This run uses the ASAP7 PDK with modified .lib files. The gates' delay, capacitance and power values were changed, so the results differ from those of the original ASAP7. The other PDK files (.lef, .gds, wire RC) are unchanged.

===== config.mk =====
export PLATFORM = asap7
export DESIGN_NAME = pc_redirect_unit_flat
export DESIGN_NICKNAME = d
export VERILOG_FILES = /design/src/rtl/pc_redirect_unit_if.sv /design/src/rtl/pc_redirect_unit.sv /design/src/flat_wrapper.sv
export SDC_FILE = /design/constraint.sdc
export NUM_CORES = 1
export LEC_CHECK = 0
export BUFFER_PORTS_ARGS = -buffer_cell BUFx2_ASAP7_75t_R
export CELL_PAD_IN_SITES_DETAIL_PLACEMENT = 0
export CELL_PAD_IN_SITES_GLOBAL_PLACEMENT = 2
export CORE_MARGIN = 1
export CORE_UTILIZATION = 38
export CORNER = TC
export CTS_BUF_LIST = BUFx16f_ASAP7_75t_R
export CTS_CLUSTER_DIAMETER = 5
export DETAILED_ROUTE_END_ITERATION = 12
export PLACE_DENSITY = 0.88
export SKIP_CTS_REPAIR_TIMING = 1
export SLEW_MARGIN = 15
export SYNTH_ARGS = -nofsm -noshare
export SYNTH_HDL_FRONTEND = slang
export SYNTH_SLANG_ARGS = --single-unit
export TC_NLDM_LIB_FILES = /design/modified/asap7sc7p5t_AO_RVT_TT_nldm_211120.lib /design/modified/asap7sc7p5t_INVBUF_RVT_TT_nldm_220122.lib /design/modified/asap7sc7p5t_OA_RVT_TT_nldm_211120.lib /design/modified/asap7sc7p5t_SIMPLE_RVT_TT_nldm_211120.lib /design/modified/asap7sc7p5t_SEQ_RVT_TT_nldm_220123.lib

===== constraint.sdc =====
# times in ps, capacitances in fF
create_clock -name clk -period 648 [get_ports clk]
set_input_delay 97.2 -clock clk [delete_from_list [all_inputs] [get_ports clk]]
set_output_delay 97.2 -clock clk [all_outputs]
set_load 0.5 [all_outputs]

===== src/rtl/pc_redirect_unit_if.sv =====
// pc_redirect_unit_if
//   Bundles the next-PC select, candidate targets and stall request going into
//   the PC sequencer, and the fetch address / flush / status coming out.
//   master : branch-decision + hazard side (drives select, targets, stall)
//   slave  : pc_redirect_unit (drives Pc, PcPlus1, Flush, Pending, RedirectCount)
interface pc_redirect_unit_if #(
    parameter int WIDTH = 16
);
    logic [1:0]       PcCtrl;
    logic [WIDTH-1:0] BranchTarget;
    logic [WIDTH-1:0] RegTarget;
    logic             Stall;
    logic [WIDTH-1:0] Pc;
    logic [WIDTH-1:0] PcPlus1;
    logic             Flush;
    logic             Pending;
    logic [15:0]      RedirectCount;

    modport master (
        output PcCtrl, BranchTarget, RegTarget, Stall,
        input  Pc, PcPlus1, Flush, Pending, RedirectCount
    );

    modport slave (
        input  PcCtrl, BranchTarget, RegTarget, Stall,
        output Pc, PcPlus1, Flush, Pending, RedirectCount
    );
endinterface


===== src/rtl/pc_redirect_unit.sv =====
// pc_redirect_unit
//   Program-counter register and redirect sequencer. Selects the next fetch
//   address from hold / PC+1 / register target / branch target. A redirect
//   that arrives while Stall is high is parked in PendTarget and applied on
//   the first unstalled edge; the first parked redirect wins.
//   Ports:
//     clk, rst  : clock, asynchronous active-high reset
//     bus       : pc_redirect_unit_if.slave
//                 in : PcCtrl, BranchTarget, RegTarget, Stall
//                 out: Pc (registered), PcPlus1 (comb), Flush (registered
//                      one-cycle pulse), Pending (state decode),
//                      RedirectCount (saturating)
module pc_redirect_unit #(
    parameter int               WIDTH    = 16,
    parameter logic [WIDTH-1:0] RESET_PC = '0
) (
    input  logic                  clk,
    input  logic                  rst,
    pc_redirect_unit_if.slave     bus
);
    typedef enum logic {RUN, PEND} state_t;

    state_t           state, state_nxt;
    logic [WIDTH-1:0] pc_q, pc_nxt;
    logic [WIDTH-1:0] pend_q, pend_nxt;
    logic             flush_q, flush_nxt;
    logic [15:0]      cnt_q, cnt_nxt;

    logic             redir_req;
    logic [WIDTH-1:0] req_tgt;
    logic [15:0]      cnt_inc;

    // PcCtrl 2/3 are the redirect encodings; bit 0 picks branch over register.
    assign redir_req = bus.PcCtrl[1];
    assign req_tgt   = bus.PcCtrl[0] ? bus.BranchTarget : bus.RegTarget;
    assign cnt_inc   = (cnt_q == 16'hFFFF) ? cnt_q : cnt_q + 16'd1;

    always_ff @(posedge clk or posedge rst) begin
        if (rst) begin
            state   <= RUN;
            pc_q    <= RESET_PC;
            pend_q  <= '0;
            flush_q <= 1'b0;
            cnt_q   <= '0;
        end else begin
            state   <= state_nxt;
            pc_q    <= pc_nxt;
            pend_q  <= pend_nxt;
            flush_q <= flush_nxt;
            cnt_q   <= cnt_nxt;
        end
    end

    always_comb begin
        state_nxt = state;
        pc_nxt    = pc_q;
        pend_nxt  = pend_q;
        flush_nxt = 1'b0;
        cnt_nxt   = cnt_q;
        unique case (state)
            RUN: begin
                if (bus.Stall) begin
                    // Stall plus redirect always defers, never applies now.
                    if (redir_req) begin
                        pend_nxt  = req_tgt;
                        state_nxt = PEND;
                    end
                end else begin
                    unique case (bus.PcCtrl)
                        2'd0: pc_nxt = pc_q;
                        2'd1: pc_nxt = pc_q + 1'b1;
                        default: begin
                            pc_nxt    = req_tgt;
                            flush_nxt = 1'b1;
                            cnt_nxt   = cnt_inc;
                        end
                    endcase
                end
            end
            PEND: begin
                // Requests seen while parked are dropped; PcCtrl is also
                // ignored on the release edge.
                if (!bus.Stall) begin
                    pc_nxt    = pend_q;
                    flush_nxt = 1'b1;
                    cnt_nxt   = cnt_inc;
                    state_nxt = RUN;
                end
            end
            default: state_nxt = RUN;
        endcase
    end

    assign bus.Pc            = pc_q;
    assign bus.PcPlus1       = pc_q + 1'b1;
    assign bus.Flush         = flush_q;
    assign bus.Pending       = (state == PEND);
    assign bus.RedirectCount = cnt_q;
endmodule


===== src/flat_wrapper.sv =====
// flat-port wrapper written by rule: the top's interface ports become plain ports
module pc_redirect_unit_flat 
#(
    parameter int               WIDTH    = 16,
    parameter logic [WIDTH-1:0] RESET_PC = '0
)
  (clk, rst, bus_PcCtrl, bus_BranchTarget, bus_RegTarget, bus_Stall, bus_Pc, bus_PcPlus1, bus_Flush, bus_Pending, bus_RedirectCount);
  pc_redirect_unit_if #(.WIDTH(WIDTH)) bus_i ();
  input  logic clk;
  input  logic rst;
  input wire logic [$bits(bus_i.PcCtrl)-1:0] bus_PcCtrl;
  input wire logic [$bits(bus_i.BranchTarget)-1:0] bus_BranchTarget;
  input wire logic [$bits(bus_i.RegTarget)-1:0] bus_RegTarget;
  input wire logic [$bits(bus_i.Stall)-1:0] bus_Stall;
  output wire logic [$bits(bus_i.Pc)-1:0] bus_Pc;
  output wire logic [$bits(bus_i.PcPlus1)-1:0] bus_PcPlus1;
  output wire logic [$bits(bus_i.Flush)-1:0] bus_Flush;
  output wire logic [$bits(bus_i.Pending)-1:0] bus_Pending;
  output wire logic [$bits(bus_i.RedirectCount)-1:0] bus_RedirectCount;
  assign bus_i.PcCtrl = bus_PcCtrl;
  assign bus_i.BranchTarget = bus_BranchTarget;
  assign bus_i.RegTarget = bus_RegTarget;
  assign bus_i.Stall = bus_Stall;
  assign bus_Pc = bus_i.Pc;
  assign bus_PcPlus1 = bus_i.PcPlus1;
  assign bus_Flush = bus_i.Flush;
  assign bus_Pending = bus_i.Pending;
  assign bus_RedirectCount = bus_i.RedirectCount;
  pc_redirect_unit #(.WIDTH(WIDTH), .RESET_PC(RESET_PC)) u_core (.clk(clk), .rst(rst), .bus(bus_i));
endmodule

===== asap7_excerpts/config.mk =====
# From asap7/config.mk (excerpt)
# A value set with ?= is a default, which the design's own settings replace.
export DONT_USE_CELLS          = *x1p*_ASAP7* *xp*_ASAP7*
export DONT_USE_CELLS          += SDF* ICG*
export IO_PLACER_H             ?= M4
export IO_PLACER_V             ?= M5
export MIN_ROUTING_LAYER       ?= M2
export MIN_CLK_ROUTING_LAYER   ?= M4
export MAX_ROUTING_LAYER       ?= M7

===== asap7_excerpts/tech.lef =====
# From asap7/lef/asap7_tech_1x_201209.lef (excerpt)
LAYER M2
  TYPE ROUTING ;
  DIRECTION HORIZONTAL ;
  WIDTH 0.018 ;
  PITCH 0.045 0.036 ;
END M2
LAYER M3
  TYPE ROUTING ;
  DIRECTION VERTICAL ;
  PITCH 0.036 ;
  WIDTH 0.018 ;
END M3
LAYER M4
  TYPE ROUTING ;
  DIRECTION HORIZONTAL ;
  PITCH 0.048 ;
  WIDTH 0.024 ;
END M4
LAYER M5
  TYPE ROUTING ;
  DIRECTION VERTICAL ;
  PITCH 0.048 ;
  WIDTH 0.024 ;
END M5
LAYER M6
  TYPE ROUTING ;
  DIRECTION HORIZONTAL ;
  PITCH 0.064 ;
  WIDTH 0.032 ;
END M6
LAYER M7
  TYPE ROUTING ;
  DIRECTION VERTICAL ;
  PITCH 0.064 ;
  WIDTH 0.032 ;
  TYPE ROUTING ;
  DIRECTION VERTICAL ;
END M7
# From asap7/lef/asap7sc7p5t_28_R_1x_220121a.lef (excerpt)
SITE asap7sc7p5t
  CLASS CORE ;
  SIZE 0.054 BY 0.270 ;
END asap7sc7p5t

===== asap7_excerpts/setRC.tcl =====
# From asap7/setRC.tcl (excerpt)
# kohm/um and fF/um, for estimates until the routed wires are extracted.
set_layer_rc -layer M2 -resistance 4.62311E-02 -capacitance 1.84542E-01
set_layer_rc -layer M3 -resistance 3.63251E-02 -capacitance 1.53955E-01
set_layer_rc -layer M4 -resistance 2.03083E-02 -capacitance 1.89434E-01
set_layer_rc -layer M5 -resistance 1.93005E-02 -capacitance 1.71593E-01
set_layer_rc -layer M6 -resistance 1.18619E-02 -capacitance 1.76146E-01
set_layer_rc -layer M7 -resistance 1.25311E-02 -capacitance 1.47030E-01
set_wire_rc -signal -resistance 3.23151E-02 -capacitance 1.73323E-01
set_wire_rc -clock -resistance 5.13971E-02 -capacitance 1.44549E-01

===== asap7_excerpts/modified/cells.lib =====
/* Modified .lib (not the original ASAP7 values) */
/* Excerpt of the modified library that the flow read. It holds, for a selection of cell families,
   the type with the most total area after synthesis of the first run. Some cells of the worst setup
   path after layout of the first run are included. Some of that path's arcs have their delay table,
   with only the index points near the path's slews and loads. Where several tables fit an arc's
   edges, the slowest sets its delay; tables that set no delay on this path are left out. Further
   tables are examples, with their first few index points only. All files have the units and
   conditions of the first. Other cells, attributes and tables are omitted. */
/* /design/modified/asap7sc7p5t_AO_RVT_TT_nldm_211120.lib (modified) */
library (asap7sc7p5t_AO_RVT_TT_nldm_211120) {
  delay_model : table_lookup;
  capacitive_load_unit (1,ff);
  leakage_power_unit : "1pW";
  time_unit : "1ps";
  voltage_unit : "1V";
  nom_voltage : 0.7;
  lu_table_template (delay_template_7x7_x1) {
    variable_1 : input_net_transition;
    variable_2 : total_output_net_capacitance;
  }
  cell (AO21x1_ASAP7_75t_R) {
    area : 0.08748;
    leakage_power () {
      value : 138.32;
    }
    pin (Y) {
      direction : output;
      function : "(A1 * A2) + (B)";
      max_capacitance : 46.08;
      timing () {
        related_pin : "A1";
        timing_sense : positive_unate;
        timing_type : combinational;
        cell_rise (delay_template_7x7_x1) {
          index_1 ("5, 10");
          index_2 ("0.72, 1.44");
          values ( \
            "13.6311, 16.3065", \
            "14.5368, 17.211" \
          );
        }
      }
    }
    pin (A1) {
      direction : input;
      capacitance : 0.561585;
    }
    pin (A2) {
      direction : input;
      capacitance : 0.57572;
    }
    pin (B) {
      direction : input;
      capacitance : 0.576444;
    }
  }
}
/* /design/modified/asap7sc7p5t_INVBUF_RVT_TT_nldm_220122.lib (modified) */
library (asap7sc7p5t_INVBUF_RVT_TT_nldm_211120) {
  lu_table_template (delay_template_7x7_x1) {
    variable_1 : input_net_transition;
    variable_2 : total_output_net_capacitance;
  }
  power_lut_template (power_template_7x7_x1) {
    variable_1 : input_transition_time;
    variable_2 : total_output_net_capacitance;
  }
  cell (BUFx2_ASAP7_75t_R) {
    area : 0.0729;
    leakage_power () {
      value : 215.553;
    }
    pin (Y) {
      direction : output;
      function : "A";
      max_capacitance : 92.16;
      timing () {
        related_pin : "A";
        timing_sense : positive_unate;
        timing_type : combinational;
        cell_rise (delay_template_7x7_x1) {
          index_1 ("5, 10");
          index_2 ("1.44, 2.88");
          values ( \
            "11.6546, 13.9364", \
            "12.878, 15.1118" \
          );
        }
      }
      internal_power () {
        related_pin : "A";
        rise_power (power_template_7x7_x1) {
          index_1 ("5, 10");
          index_2 ("1.44, 2.88");
          values ( \
            "0.19291, 0.202135", \
            "0.188864, 0.197324" \
          );
        }
      }
    }
    pin (A) {
      direction : input;
      capacitance : 0.400709;
    }
  }
  cell (INVx1_ASAP7_75t_R) {
    area : 0.04374;
    leakage_power () {
      value : 101.294;
    }
    pin (Y) {
      direction : output;
      function : "!A";
      max_capacitance : 46.08;
      timing () {
        related_pin : "A";
        timing_sense : negative_unate;
        timing_type : combinational;
        cell_rise (delay_template_7x7_x1) {
          index_1 ("5, 10");
          index_2 ("0.72, 1.44");
          values ( \
            "4.3515, 6.19999", \
            "5.4806, 7.31802" \
          );
        }
      }
    }
    pin (A) {
      direction : input;
      capacitance : 0.533138;
    }
  }
}
/* /design/modified/asap7sc7p5t_OA_RVT_TT_nldm_211120.lib (modified) */
library (asap7sc7p5t_OA_RVT_TT_nldm_211120) {
  lu_table_template (delay_template_7x7_x1) {
    variable_1 : input_net_transition;
    variable_2 : total_output_net_capacitance;
  }
  cell (OA21x2_ASAP7_75t_R) {
    area : 0.10206;
    leakage_power () {
      value : 277.402;
    }
    pin (Y) {
      direction : output;
      function : "(A1 * B) + (A2 * B)";
      max_capacitance : 92.16;
      timing () {
        related_pin : "A1";
        timing_sense : positive_unate;
        timing_type : combinational;
        cell_rise (delay_template_7x7_x1) {
          index_1 ("5, 10, 20");
          index_2 ("1.44, 2.88, 5.76");
          values ( \
            "19.9832, 23.4771, 29.5413", \
            "21.424, 24.9156, 30.9723", \
            "24.5602, 27.9987, 34.066" \
          );
        }
      }
    }
    pin (A1) {
      direction : input;
      capacitance : 0.410466;
    }
    pin (A2) {
      direction : input;
      capacitance : 0.432819;
    }
    pin (B) {
      direction : input;
      capacitance : 0.423764;
    }
  }
}
/* /design/modified/asap7sc7p5t_SIMPLE_RVT_TT_nldm_211120.lib (modified) */
library (asap7sc7p5t_SIMPLE_RVT_TT_nldm_211120) {
  lu_table_template (delay_template_7x7_x1) {
    variable_1 : input_net_transition;
    variable_2 : total_output_net_capacitance;
  }
  power_lut_template (power_template_7x7_x1) {
    variable_1 : input_transition_time;
    variable_2 : total_output_net_capacitance;
  }
  cell (AND2x2_ASAP7_75t_R) {
    area : 0.08748;
    leakage_power () {
      value : 254.636;
    }
    pin (Y) {
      direction : output;
      function : "(A * B)";
      max_capacitance : 92.16;
      timing () {
        related_pin : "A";
        timing_sense : positive_unate;
        timing_type : combinational;
        cell_rise (delay_template_7x7_x1) {
          index_1 ("5, 10, 20");
          index_2 ("1.44, 2.88");
          values ( \
            "14.9124, 17.6622", \
            "15.842, 18.5835", \
            "17.6136, 20.3504" \
          );
        }
      }
    }
    pin (A) {
      direction : input;
      capacitance : 0.338328;
    }
    pin (B) {
      direction : input;
      capacitance : 0.368425;
    }
  }
  cell (NAND2x1_ASAP7_75t_R) {
    area : 0.08748;
    leakage_power () {
      value : 119.519;
    }
    pin (Y) {
      direction : output;
      function : "(!A) + (!B)";
      max_capacitance : 46.08;
      timing () {
        related_pin : "A";
        timing_sense : negative_unate;
        timing_type : combinational;
        cell_rise (delay_template_7x7_x1) {
          index_1 ("5, 10");
          index_2 ("0.72, 1.44, 2.88");
          values ( \
            "6.84889, 8.80526, 12.621", \
            "7.98105, 10.0016, 13.8047" \
          );
        }
      }
    }
    pin (A) {
      direction : input;
      capacitance : 0.891165;
    }
    pin (B) {
      direction : input;
      capacitance : 0.891298;
    }
  }
  cell (NOR2x1_ASAP7_75t_R) {
    area : 0.08748;
    leakage_power () {
      value : 170.691;
    }
    pin (Y) {
      direction : output;
      function : "(!A * !B)";
      max_capacitance : 46.08;
      timing () {
        related_pin : "A";
        timing_sense : negative_unate;
        timing_type : combinational;
        cell_rise (delay_template_7x7_x1) {
          index_1 ("5, 10, 20");
          index_2 ("0.72, 1.44, 2.88");
          values ( \
            "6.17244, 8.03836, 11.7142", \
            "7.17242, 9.05307, 12.7481", \
            "8.76012, 10.8528, 14.5676" \
          );
        }
      }
    }
    pin (A) {
      direction : input;
      capacitance : 0.991346;
    }
    pin (B) {
      direction : input;
      capacitance : 1.00701;
    }
  }
  cell (OR2x2_ASAP7_75t_R) {
    area : 0.08748;
    pin (Y) {
      direction : output;
      function : "(A) + (B)";
      max_capacitance : 92.16;
      timing () {
        related_pin : "B";
        timing_sense : positive_unate;
        timing_type : combinational;
        cell_fall (delay_template_7x7_x1) {
          index_1 ("40, 80");
          index_2 ("1.44, 2.88");
          values ( \
            "34.5967, 38.2116", \
            "43.3212, 47.0974" \
          );
        }
      }
    }
    pin (A) {
      direction : input;
      capacitance : 0.349635;
    }
    pin (B) {
      direction : input;
      capacitance : 0.359327;
    }
  }
  cell (OR3x1_ASAP7_75t_R) {
    area : 0.08748;
    leakage_power () {
      value : 169.913;
    }
    pin (Y) {
      direction : output;
      function : "(A) + (B) + (C)";
      max_capacitance : 46.08;
      timing () {
        related_pin : "A";
        timing_sense : positive_unate;
        timing_type : combinational;
        cell_fall (delay_template_7x7_x1) {
          index_1 ("40, 80");
          index_2 ("2.88, 5.76, 11.52");
          values ( \
            "46.5649, 57.2574, 77.2047", \
            "55.3262, 66.4185, 86.5288" \
          );
        }
      }
    }
    pin (A) {
      direction : input;
      capacitance : 0.408141;
    }
    pin (B) {
      direction : input;
      capacitance : 0.381613;
    }
    pin (C) {
      direction : input;
      capacitance : 0.38181;
    }
  }
  cell (OR4x1_ASAP7_75t_R) {
    area : 0.10206;
    pin (Y) {
      direction : output;
      function : "(A) + (B) + (C) + (D)";
      max_capacitance : 46.08;
      timing () {
        related_pin : "A";
        timing_sense : positive_unate;
        timing_type : combinational;
        cell_fall (delay_template_7x7_x1) {
          index_1 ("40, 80");
          index_2 ("2.88, 5.76, 11.52, 23.04");
          values ( \
            "53.2375, 64.7344, 85.2548, 124.464", \
            "62.8958, 74.7346, 95.4677, 134.735" \
          );
        }
      }
    }
    pin (A) {
      direction : input;
      capacitance : 0.411361;
    }
    pin (B) {
      direction : input;
      capacitance : 0.38078;
    }
    pin (C) {
      direction : input;
      capacitance : 0.377966;
    }
    pin (D) {
      direction : input;
      capacitance : 0.39139;
    }
  }
  cell (TIEHIx1_ASAP7_75t_R) {
    area : 0.04374;
    leakage_power () {
      value : 1.78874;
    }
    pin (H) {
      direction : output;
      function : "1";
    }
  }
  cell (XNOR2x2_ASAP7_75t_R) {
    area : 0.16038;
    leakage_power () {
      value : 288.575;
    }
    pin (Y) {
      direction : output;
      function : "(A * B) + (!A * !B)";
      max_capacitance : 92.16;
      timing () {
        related_pin : "B";
        timing_sense : negative_unate;
        timing_type : combinational;
        when : "!A";
        cell_rise (delay_template_7x7_x1) {
          index_1 ("10, 20");
          index_2 ("1.44, 2.88, 5.76");
          values ( \
            "24.3847, 27.0746, 32.0011", \
            "26.8322, 29.5425, 34.4701" \
          );
        }
      }
      internal_power () {
        related_pin : "B";
        when : "!A";
        rise_power (power_template_7x7_x1) {
          index_1 ("5, 10");
          index_2 ("1.44, 2.88, 5.76");
          values ( \
            "0.362371, 0.368171, 0.373871", \
            "0.359442, 0.365001, 0.370492" \
          );
        }
      }
    }
    pin (A) {
      direction : input;
      capacitance : 0.855936;
    }
    pin (B) {
      direction : input;
      capacitance : 0.827506;
    }
  }
}
/* /design/modified/asap7sc7p5t_SEQ_RVT_TT_nldm_220123.lib (modified) */
library (asap7sc7p5t_SEQ_RVT_TT_nldm_220123) {
  lu_table_template (delay_template_7x7) {
    variable_1 : input_net_transition;
    variable_2 : total_output_net_capacitance;
  }
  power_lut_template (passive_power_template_7x1) {
    variable_1 : input_transition_time;
  }
  cell (DFFASRHQNx1_ASAP7_75t_R) {
    area : 0.37908;
    leakage_power () {
      value : 380.893;
    }
    pin (QN) {
      direction : output;
      function : "IQN";
      max_capacitance : 46.08;
      timing () {
        related_pin : "CLK";
        timing_sense : non_unate;
        timing_type : rising_edge;
        cell_fall (delay_template_7x7) {
          index_1 ("5, 10");
          index_2 ("1.44, 2.88, 5.76, 11.52");
          values ( \
            "60.4583, 69.9047, 83.8711, 106.35", \
            "62.2522, 71.7032, 85.6695, 108.154" \
          );
        }
      }
    }
    pin (CLK) {
      direction : input;
      capacitance : 0.379577;
      internal_power () {
        when : "(!D * !RESETN * !SETN * !QN)";
        rise_power (passive_power_template_7x1) {
          index_1 ("5, 10, 20");
          values ( \
            "0.202931, 0.200722, 0.197013" \
          );
        }
      }
    }
    pin (D) {
      direction : input;
      capacitance : 0.460577;
    }
    pin (RESETN) {
      direction : input;
      capacitance : 0.606628;
    }
    pin (SETN) {
      direction : input;
      capacitance : 0.885149;
    }
    ff (IQN,IQNN) {
      clear : "!SETN";
      clocked_on : "CLK";
      next_state : "!D";
      preset : "!RESETN";
    }
  }
}

The following results are with the modified .lib, not the original.
==> Use of the excerpt's cells after synthesis of the first run <==
{ "synth_cell_usage": {"columns": ["lib_cell", "n", "area_um2"], "rows": [
  ["DFFASRHQNx1", 50, 18.954],
  ["XNOR2x2", 19, 3.047],
  ["BUFx2", 36, 2.624],
  ["OR3x1", 30, 2.624],
  ["AO21x1", 27, 2.362],
  ["INVx1", 50, 2.187],
  ["OA21x2", 21, 2.143],
  ["AND2x2", 22, 1.925],
  ["NAND2x1", 14, 1.225],
  ["OR4x1", 9, 0.919],
  ["NOR2x1", 8, 0.700],
  ["OR2x2", 8, 0.700],
  ["TIEHIx1", 1, 0.044],
  ["types not in the excerpt (14)", 72, 8.690],
  ["total", 367, 48.143]
]} }

==> Cell delays on the worst setup path of the routed design of the first run <==
Loads are pin plus wire capacitance. Wire resistance can move a delay away from a plain table lookup.
{ "layout_path_start": {"path_kind": "flip-flop to output port", "launch_clk_at_ps": 26.1} }
{ "layout_path_arcs": {"columns": ["lib_cell", "pins", "edges", "input_wire_delay_ps", "input_transition_ps", "fanout", "output_load_fF", "arc_delay_ps", "t_out_ps"], "rows": [
  ["DFFASRHQNx1", "CLK to QN", "rise to fall", 0.0, 7.2, 7, 5.02, 80.7, 106.8],
  ["OR4x1", "A to Y", "fall to fall", 0.7, 56.7, 9, 5.95, 68.6, 176.2],
  ["OR3x1", "A to Y", "fall to fall", 2.0, 54.4, 7, 4.81, 56.6, 234.8],
  ["OR2x2", "B to Y", "fall to fall", 0.5, 43.3, 2, 1.69, 35.9, 271.3],
  ["XNOR2x2", "B to Y", "fall to rise", 0.1, 13.4, 1, 0.41, 23.3, 294.7],
  ["BUFx2", "A to Y", "rise to rise", 0.0, 6.7, 1, 0.62, 10.8, 305.5]
]} }
{ "layout_path_end": {"t_arrival_ps": 305.5, "required_ps": 550.8, "setup_slack_ps": 245.3} }

The following results are with the modified .lib, not the original.
==> results.sh, run 1 <==
export IMPL_drc=0
export IMPL_yosysUniqueCellTypes=27
export IMPL_cap_violations=0
export IMPL_cts_htree_levels=2
export IMPL_gp_congestion=0.5280
export IMPL_dp_hpwl_um=824.1
export IMPL_dr_wl_m4_um=95
export IMPL_drive_gt1_share_pct=37.63
export IMPL_tightestPinTransition_ps=243.5
export IMPL_dr_total_vias=3623
export IMPL_rows=41
export IMPL_final_setup_tns_ps=0
export IMPL_numCtsBuffers=5
export IMPL_fin_nets=510
export IMPL_hold_path_class="flip-flop to flip-flop"
export IMPL_critical_path_class="flip-flop to output port"
export IMPL_track_usage_pct=7.759
export IMPL_wl_per_cell_um=1.989
export IMPL_setup_ws_ps=245.3
export IMPL_cts_buffer_depth=2
export IMPL_initial_core_util_pct=38.91
export IMPL_slew_violations=0
export IMPL_fmaxAchievable_mhz=2483
export IMPL_hp_start="u_core.pend_q[3]"
export IMPL_ys_warn_count=1
export IMPL_setup_viol=0
export IMPL_die_w_um=13.26
export IMPL_wl_m3_um=506
export IMPL_fin_crit_ps=402.7
export IMPL_fin_util_pct=46.91
export IMPL_grt_pass1_vias=3363
export IMPL_wl_m2_um=452
export IMPL_root_buffer="BUFx16f"
export IMPL_status="finished, final reports clean"
export IMPL_die_area_um2=175.7
export IMPL_rsz0062_at_grt="false"
export IMPL_io_buffers=86
export IMPL_ios=87
export IMPL_core_area_um2=123.7
export IMPL_cts_reportedPaths_clkPinSlew_ps=7
export IMPL_grt_first_pass_wirelength_mm=1.747
export IMPL_power_density_mw_per_mm2=5009
export IMPL_min_path_cells=1
export IMPL_n_antenna_cell=0
export IMPL_hold_end="u_core.pend_q[3]"
export IMPL_cts_sinks=50
export IMPL_ys_seq_area_share_pct=39.37
export IMPL_clock_skew_ps=1.875
export IMPL_final_cell_mix="BUFx2 (86), INVx1 (50), DFFASRHQNx1 (50), TIEHIx1 (50), OR3x1 (30)"
export IMPL_drtIter0Drc=87
export IMPL_rr_startpoint="u_core.bus.Pending"
export IMPL_syn_inst=367
export IMPL_worstPathRequired_ps=551
export IMPL_drt_wl_total_mm=1.104
export IMPL_slew_headroom_pct=23.92
export IMPL_hold_viol=0
export IMPL_power_uw=290.7
export IMPL_leakagePower_nw=58.63
export IMPL_cts_tree="built"
export IMPL_ant_nets=0
export IMPL_ir_drop_uv=1933
export IMPL_r2r_slack_ps=297
export IMPL_end_kind="output port"
export IMPL_reg2reg_depth=4
export IMPL_worstPathArrival_ps=306
export IMPL_area_growth_pct=20.56
export IMPL_grt_ovfl_total=0
export IMPL_finalCritPeriodShare_pct=62.15
export IMPL_synth_area_um2=48.14
export IMPL_grt_max_degree=51
export IMPL_r2r_end="u_core.pend_q[7]"
export IMPL_dr_pass1_iters=4
export IMPL_die_h_um=13.26
export IMPL_clkLatencyLatePin_ps=27
export IMPL_layout_commonest_cell="BUFx2"
export IMPL_post_place_ws_ps=274.0
export IMPL_ys_seq_elements=50
export IMPL_syn_area_per_cell_um2=0.1312
export IMPL_vias_per_cell=6.528
export IMPL_setup_worst_path_start_class="flip-flop"
export IMPL_critPathMaxFanout=9
==> state kept, by name, summed over array words and instances, names as in the netlist <==
| register | count |
|---|---|
| u_core.bus.Flush | 1 |
| u_core.bus.Pc | 16 |
| u_core.bus.Pending | 1 |
| u_core.bus.RedirectCount | 16 |
| u_core.pend_q | 16 |
==> worst max-delay path by stage <==
stage | startpoint | to | slack (ps) | cells after the start
2_1_floorplan | u_core.bus.Pc[1] | bus_PcPlus1[13] | 331 | 6
3_3_place_gp | u_core.bus.Pc[0] | bus_PcPlus1[13] | 280 | 5
3_5_place_dp | u_core.bus.Pc[0] | bus_PcPlus1[13] | 274 | 5
4_1_cts | u_core.bus.Pc[0] | bus_PcPlus1[13] | 243 | 5
5_1_grt | u_core.bus.Pc[0] | bus_PcPlus1[13] | 233 | 5
6_report | u_core.bus.Pc[0] | bus_PcPlus1[13] | 245 | 5
==> worst max-delay path, cell delays in order, from the launching register on <==
cell,delay [ps]
DFFASRHQNx1,81
OR4x1,69
OR3x1,57
OR2x2,36
XNOR2x2,23
BUFx2,11
==> cell usage after synthesis <==
library cell,n,share of area [%]
AND2x2,22,4.0
AND3x1,9,1.6
AND4x1,4,0.85
AO21x1,27,4.9
AO221x1,2,0.61
AO22x1,1,0.27
AO31x2,1,0.48
AOI211x1,4,1.5
AOI21x1,19,4.6
AOI22x1,2,0.61
BUFx2,36,5.5
DFFASRHQNx1,50,39
INVx1,50,4.5
NAND2x1,14,2.5
NOR2x1,8,1.5
OA211x2,13,3.1
OA21x2,21,4.5
OAI21x1,11,2.7
OAI22x1,1,0.30
OR2x2,8,1.5
OR3x1,30,5.5
OR4x1,9,1.9
OR5x1,3,0.73
TIEHIx1,1,0.091
XNOR2x1,1,0.36
XNOR2x2,19,6.3
XOR2x2,1,0.33
==> layout make-up <==
type                       count  area (um^2)
clock inverter                 2       0.1166
clock buffer                   5        1.604
tie                           50        2.187
timing repair buffer          86        6.269
multi-input combinational    230        24.33
inverter                      50        2.187
fill                         722        65.70
tap                           82        2.391
sequential                    50        18.95
==> per-stage QoR <==
stage                     hold slack (ps)  cell area, um^2  cells
after global routing                57.36            58.04    555
after CTS                           55.85            58.04    555
after detailed placement            55.97            56.32    548
after global placement              54.76            56.32    548
after floorplan                     53.33            50.29    416
final                               55.81            58.04    555
==> kinds of logic (layout without fill, tap and decap cells) <==
kind of cell	Yosys count	count (layout)	synth area share [%]
buffers and inverters	86	143	9.994
AOI/OAI and AO/OA	102	102	23.50
xor gates and xnor gates	21	21	7.026
DFF	50	50	39.37
other	1	50	0.09085
and+or+nand+nor	107	107	20.02
==> where the power goes <==
group          switching [mW]  internal [mW]  leakage, nW
combinational          0.0431         0.0612         42.2
clock                  0.0288         0.0600         4.24
sequential             0.0165         0.0810         12.1
total                  0.0885          0.202         58.6
==> metal layers <==
metal	vias up	track usage, %	share of wire (%)
M7	-	0	0
M6	0	0	0
M5	0	2.797	4.4
M4	54	1.889	8.6
M3	233	14.79	46
M2	1962	18.73	41
M1	1374	-	-
Power figures use the tool's default switching activity.
==> run 2: changes to the inputs <==
--- a/config.mk
+++ b/config.mk
@@ -5,16 +5,17 @@
 export SDC_FILE = /design/constraint.sdc
 export NUM_CORES = 1
 export LEC_CHECK = 0
+export ABC_AREA = 1
 export BUFFER_PORTS_ARGS = -buffer_cell BUFx2_ASAP7_75t_R
 export CELL_PAD_IN_SITES_DETAIL_PLACEMENT = 0
 export CELL_PAD_IN_SITES_GLOBAL_PLACEMENT = 2
 export CORE_MARGIN = 1
-export CORE_UTILIZATION = 38
+export CORE_UTILIZATION = 36
 export CORNER = TC
 export CTS_BUF_LIST = BUFx16f_ASAP7_75t_R
 export CTS_CLUSTER_DIAMETER = 5
 export DETAILED_ROUTE_END_ITERATION = 12
-export PLACE_DENSITY = 0.88
+export PLACE_DENSITY = 0.83
 export SKIP_CTS_REPAIR_TIMING = 1
 export SLEW_MARGIN = 15
 export SYNTH_ARGS = -nofsm -noshare
==> constraint.sdc (replaced) <==
# times in ps, capacitances in fF
create_clock -name clk -period 400 [get_ports clk]
set_input_delay 60 -clock clk [delete_from_list [all_inputs] [get_ports clk]]
set_output_delay 60 -clock clk [all_outputs]
set_load 0.5 [all_outputs]
The following results are with the modified .lib, not the original.
==> run 2 against run 1 <==
  * Routed wire length is 1.7% higher
  * Total power is 79% higher
  * Core utilization is 4.0 points lower
  * Sequential power is 62% higher
  * Die area is 21% higher
  * Non-clock buffer count is 3 higher
  * Largest cell class unchanged
==> results.sh, run 2 <==
export IMPL_status="finished, final reports clean"
export IMPL_slew_headroom_pct=26.50
export IMPL_clkLatencyLatePin_ps=27
export IMPL_switching_share_pct=37.75
export IMPL_grt_max_degree=51
export IMPL_ys_seq_elements=50
export IMPL_worstPathRequired_ps=340
export IMPL_power_density_mw_per_mm2=7812
export IMPL_cap_violations=0
export IMPL_rows=46
export IMPL_regArea_um2=18.95
export IMPL_cts_buffer_depth=2
export IMPL_grt_pass1_vias=3805
export IMPL_leakagePower_nw=63.87
export IMPL_dr_total_vias=3879
export IMPL_worstSetupStartpoint="u_core.bus.Pc[0]"
export IMPL_m4_usage_pct=1.795
export IMPL_m3_usage_pct=13.36
export IMPL_ys_seq_area_share_pct=33.32
export IMPL_numCtsBuffers=5
export IMPL_clock_skew_ps=1.993
export IMPL_vias_per_cell=5.904
export IMPL_drtIter0Drc=61
export IMPL_n_antenna_cell=0
export IMPL_setup_ws_ps=110.6
export IMPL_die_h_um=14.57
export IMPL_power_internal_uw=324.3
export IMPL_fillers=838
export IMPL_grt_first_pass_wirelength_mm=1.841
export IMPL_synth_async_reset_ratio_pct=100.0
export IMPL_setup_viol=0
export IMPL_fin_nets=601
export IMPL_slowest_delay_ps=73
export IMPL_grt_ovfl_total=0
export IMPL_critPathMaxFanout=11
export IMPL_hold_viol=0
export IMPL_final_cell_mix="NAND2x1 (97), BUFx2 (86), INVx1 (55), NOR2x1 (53)"
export IMPL_worst_path_buf_inv=1
export IMPL_ys_flop_type="DFFASRHQNx1"
export IMPL_dr_pass1_iters=4
export IMPL_core_area_um2=155.6
export IMPL_cts_sinks=50
export IMPL_drc=0
export IMPL_setup_worst_path_start_class="flip-flop"
export IMPL_initial_core_util_pct=36.55
export IMPL_hold_path_class="input pin to flip-flop"
export IMPL_critPathTopFamily="simple AND/OR/NAND/NOR gates"
export IMPL_critical_path_class="flip-flop to output port"
export IMPL_fin_crit_ps=289.4
export IMPL_p_comb_share_pct=40.9
export IMPL_track_usage_pct=6.681
export IMPL_final_setup_tns_ps=0
export IMPL_post_place_ws_ps=120.2
export IMPL_synth_top_area_share_pct=33.32
export IMPL_drt_wl_total_mm=1.123
export IMPL_cts_tree="built"
export IMPL_synthTopCellsByArea="DFFASRHQNx1 (33%), NAND2x1 (15%), AOI21x1 (8.8%), NOR2x1 (8.2%), NAND3x1 (6.2%)"
export IMPL_cts_htree_levels=2
export IMPL_end_kind="output port"
export IMPL_r2r_end="u_core.bus.RedirectCount[15]"
export IMPL_io_buffers=86
export IMPL_ios=87
export IMPL_slew_violations=0
export IMPL_cp_common_cell="NOR2x1"
export IMPL_clkPwrFrac_pct=28.8
export IMPL_yosys_area_top_type="DFFASRHQNx1"
export IMPL_yosysUniqueCellTypes=23
export IMPL_cpMaxStageDelayCell="DFFASRHQNx1"
export IMPL_worstSetupPathDepth=5
export IMPL_fin_util_pct=42.86
export IMPL_synth_area_um2=56.88
export IMPL_area_growth_pct=17.25
export IMPL_grt_m2_usage_pct=15.33
export IMPL_finalCritPeriodShare_pct=72.36
export IMPL_rr_startpoint="u_core.bus.RedirectCount[1]"
export IMPL_r2r_slack_ps=121
export IMPL_rsz0062_at_grt="false"
export IMPL_fmaxAchievable_mhz=3455
export IMPL_synth_commonest_cells="NAND2x1 (97), INVx1 (55), NOR2x1 (53), DFFASRHQNx1 (50), AOI21x1 (43)"
export IMPL_reg2reg_depth=8
export IMPL_die_area_um2=212.3
export IMPL_ys_warn_count=1
export IMPL_wl_per_cell_um=1.709
export IMPL_gp_congestion=0.5505
export IMPL_endpoint="bus_PcPlus1[8]"
export IMPL_ir_drop_uv=2665
export IMPL_syn_inst=456
export IMPL_dp_hpwl_um=882.4
export IMPL_ant_nets=0
export IMPL_p_switching_uw=196.7
export IMPL_layout_commonest_cell="NAND2x1"
export IMPL_busiest_layer="M2"
export IMPL_tightestPinTransition_ps=235.2
export IMPL_multi_input_area_um2=31.46
export IMPL_die_w_um=14.57
export IMPL_crit_chain="NOR2x1 -> NAND2x2 -> NOR2x1 -> XOR2x2 -> BUFx2"
export IMPL_pwr_share_seq_pct=30.3
export IMPL_syn_area_per_cell_um2=0.1247
export IMPL_worstPathArrival_ps=229
export IMPL_drive_gt1_share_pct=26.73
export IMPL_synth_most_common_cell="NAND2x1"
export IMPL_root_buffer="BUFx16f"
export IMPL_cts_reportedPaths_clkPinSlew_ps=8
## run 2: changes by cell type after synthesis, moves of 13 or more
cell     change
NOR2x1      +45
XOR2x2      +14
OR3x1       -30
NAND2x1     +83
AOI21x1     +24
XNOR2x2     -19
NAND3x1     +22
OA211x2     -13
## run 2: cell families (layout without fill, tap and decap cells)
family | after synthesis | count (layout) | synth area share, %
other cells | 1 | 50 | 0.07690
simple gates | 195 | 195 | 33.56
xor+xnor | 16 | 16 | 4.537
flops | 50 | 50 | 33.32
buf+inv | 102 | 162 | 11.28
compound gates | 92 | 92 | 17.23
## run 2: through the flow
step	instances	cell area (um^2)	hold slack (ps)	power, mW
3_3_place_gp	649	64.84	55.93	0.3734
4_1_cts	657	66.69	46.13	0.5267
2_1_floorplan	505	59.02	52.22	0.3293
6_report	657	66.69	46.96	0.5210
3_5_place_dp	649	64.84	56.04	0.3752
5_1_grt	657	66.69	46.29	0.5454
## run 2: how the worst min path moves through the flow
stage	to	cells past startpoint	start
finish	u_core.bus.Pending	2	bus_Stall
global route	u_core.bus.Pending	2	bus_Stall
CTS	u_core.bus.Pending	2	bus_Stall
detailed placement	u_core.bus.RedirectCount[15]	1	u_core.bus.RedirectCount[15]
global placement	u_core.bus.RedirectCount[15]	1	u_core.bus.RedirectCount[15]
floorplan	u_core.bus.RedirectCount[15]	1	u_core.bus.RedirectCount[15]
## run 2: per-layer routing
metal / vias to the layer above / wire length (um)
M7: - / 0
M6: 2 / 0
M5: 2 / 56
M4: 57 / 78
M3: 166 / 536
M2: 2104 / 451
M1: 1548 / -
## run 2: power groups by stage
stage / Combinational, mW / Clock [mW] / Sequential [mW]
after floorplan: 0.180 / 0 / 0.149
after global placement: 0.215 / 0 / 0.159
after detailed placement: 0.216 / 0 / 0.159
after CTS: 0.217 / 0.152 / 0.158
after global routing: 0.229 / 0.156 / 0.160
final: 0.213 / 0.150 / 0.158
## run 2: final cells by class
type | instances | area share, %
clock buffers | 5 | 2.405
clock inverters | 3 | 0.3717
inverters | 65 | 4.526
multi-input cells | 303 | 47.18
flip-flops and latches | 50 | 28.42
well taps | 92 | 4.023
tie cells | 50 | 3.279
repair buffers | 89 | 9.794
==> run 3: changes to the inputs <==
==> constraint.sdc (replaced) <==
# times in ps, capacitances in fF
create_clock -name clk -period 270 [get_ports clk]
set_input_delay 40.5 -clock clk [delete_from_list [all_inputs] [get_ports clk]]
set_output_delay 40.5 -clock clk [all_outputs]
set_load 0.5 [all_outputs]
The following results are with the modified .lib, not the original.
==> run 3 against run 2 <==
  * Global-route usage shrank 0.18 points
  * Core utilization grew 0.31 points
  * Clock skew shrank 0.53 ps
  * Register-to-register slack lost 80 ps
  * Combinational power grew 54%
  * Worst setup slack lost 98 ps
  * Flip-flop and latch count is the same
  * Final cell count grew 0.91%
  * Total power grew 47%
==> results.sh, run 3 (synthesized netlist as in run 2, its figures left out) <==
export IMPL_fin_nets=607
export IMPL_final_cell_mix="NAND2x1 (97), BUFx2 (86), INVx1 (57), NOR2x1 (53)"
export IMPL_vias_per_cell=5.842
export IMPL_hold_viol=0
export IMPL_grt_pass1_vias=3848
export IMPL_fmaxAchievable_mhz=3881
export IMPL_drtIter0Drc=108
export IMPL_fin_util_pct=43.17
export IMPL_initial_core_util_pct=36.55
export IMPL_clkLatencyLatePin_ps=27
export IMPL_gp_congestion=0.5416
export IMPL_ir_drop_uv=3697
export IMPL_die_area_um2=212.3
export IMPL_dr_total_vias=3873
export IMPL_core_area_um2=155.6
export IMPL_die_w_um=14.57
export IMPL_numCtsBuffers=5
export IMPL_critical_path_class="flip-flop to output port"
export IMPL_cts_reportedPaths_clkPinSlew_ps=7
export IMPL_cts_buffer_depth=2
export IMPL_dr_pass1_iters=2
export IMPL_setup_viol=0
export IMPL_end_kind="output port"
export IMPL_cap_violations=0
export IMPL_leakagePower_nw=64.74
export IMPL_grt_max_degree=51
export IMPL_cts_sinks=50
export IMPL_slew_headroom_pct=63.68
export IMPL_worstPathRequired_ps=230
export IMPL_n_antenna_cell=0
export IMPL_rows=46
export IMPL_tightestPinTransition_ps=116.2
export IMPL_final_setup_tns_ps=0
export IMPL_wl_per_cell_um=1.655
export IMPL_grt_ovfl_total=0
export IMPL_rsz0062_at_grt="false"
export IMPL_root_buffer="BUFx16f"
export IMPL_ant_nets=0
export IMPL_dp_hpwl_um=869
export IMPL_cts_htree_levels=2
export IMPL_drive_gt1_share_pct=27.15
export IMPL_drt_wl_total_mm=1.097
export IMPL_area_growth_pct=18.10
export IMPL_dr_wl_m4_um=83
export IMPL_wl_m3_um=526
export IMPL_io_buffers=86
export IMPL_critPathMaxFanout=11
export IMPL_clock_skew_ps=1.460
export IMPL_track_usage_pct=6.503
export IMPL_setup_worst_path_start_class="flip-flop"
export IMPL_grt_first_pass_wirelength_mm=1.790
export IMPL_ios=87
export IMPL_die_h_um=14.57
export IMPL_hold_path_class="input pin to flip-flop"
export IMPL_power_density_mw_per_mm2=11430
export IMPL_worstPathArrival_ps=217
export IMPL_finalCritPeriodShare_pct=95.43
export IMPL_fin_crit_ps=257.7
export IMPL_slew_violations=0
export IMPL_status="finished, final reports clean"
export IMPL_layout_commonest_cell="NAND2x1"
export IMPL_drc=0
export IMPL_cts_tree="built"
export IMPL_wl_m2_um=432
run 3: cell types whose count changed in the layout (fill, tap and decap cells not counted):
cell / previous run / this run
BUFx3: 3 / 8
INVx1: 55 / 57
BUFx6f: 0 / 1
INVx4: 1 / 0
INVx5: 1 / 0
run 3: final timing paths:
| path | from | endpoint | slack (ps) | cells after the start |
|---|---|---|---|---|
| max | u_core.bus.Pc[1] | bus_PcPlus1[8] | 12 | 5 |
| min | bus_Stall | u_core.bus.Pending | 27 | 2 |
| max reg2reg | u_core.bus.RedirectCount[1] | u_core.bus.RedirectCount[1] | 41 | 9 |
| min reg2reg | u_core.bus.RedirectCount[15] | u_core.bus.RedirectCount[15] | 57 | 1 |
| max in group asynchronous | rst | u_core.bus.Pc[12] | 209 | 3 |
| min in group asynchronous | rst | u_core.bus.RedirectCount[0] | 31 | 3 |
run 3: worst max-delay path: stages, from the launching register on:
cell and delay, ps:
DFFASRHQNx1 68, NOR2x1 19, NAND2x2 17, NOR2x1 33, XOR2x2 38, BUFx2 12
run 3: per-layer routing:
layer | share of wire, % | global-route usage (%) | up-vias
M2 | 39 | 14.58 | 2080
M4 | 7.6 | 1.888 | 58
M1 | - | - | 1560
M7 | 0 | 0 | -
M3 | 48 | 13.09 | 175
M6 | 0 | 0 | 0
M5 | 4.8 | 2.143 | 0
run 3: through the flow:
stage | std cells | instance area [um^2] | setup slack [ps] | power [mW] | hold slack (ps)
detailed placement | 655 | 65.42 | 37.35 | 0.5616 | 54.43
floorplan | 505 | 59.02 | 70.46 | 0.4878 | 45.52
global placement | 655 | 65.42 | 40.36 | 0.5587 | 55.33
global route | 663 | 67.17 | 3.476 | 0.8051 | 26.39
finish | 663 | 67.17 | 12.35 | 0.7677 | 27.25
CTS | 663 | 67.17 | 11.39 | 0.7781 | 26.52
run 3: cell type report:
class | count | area [um^2]
inverters | 65 | 3.018
fillers | 808 | 88.43
multi-input cells | 303 | 31.46
repair buffers | 95 | 7.115
flip-flops and latches | 50 | 18.95
well taps | 92 | 2.683
clock inverters | 3 | 0.1458
tie cells | 50 | 2.187
clock buffers | 5 | 1.604
run 3: power by group:
group / total, mW / internal, mW / switching, mW
Clock: 0.212 / 0.144 / 0.0679
Sequential: 0.229 / 0.189 / 0.0395
Combinational: 0.327 / 0.151 / 0.176
Total: 0.768 / 0.484 / 0.283
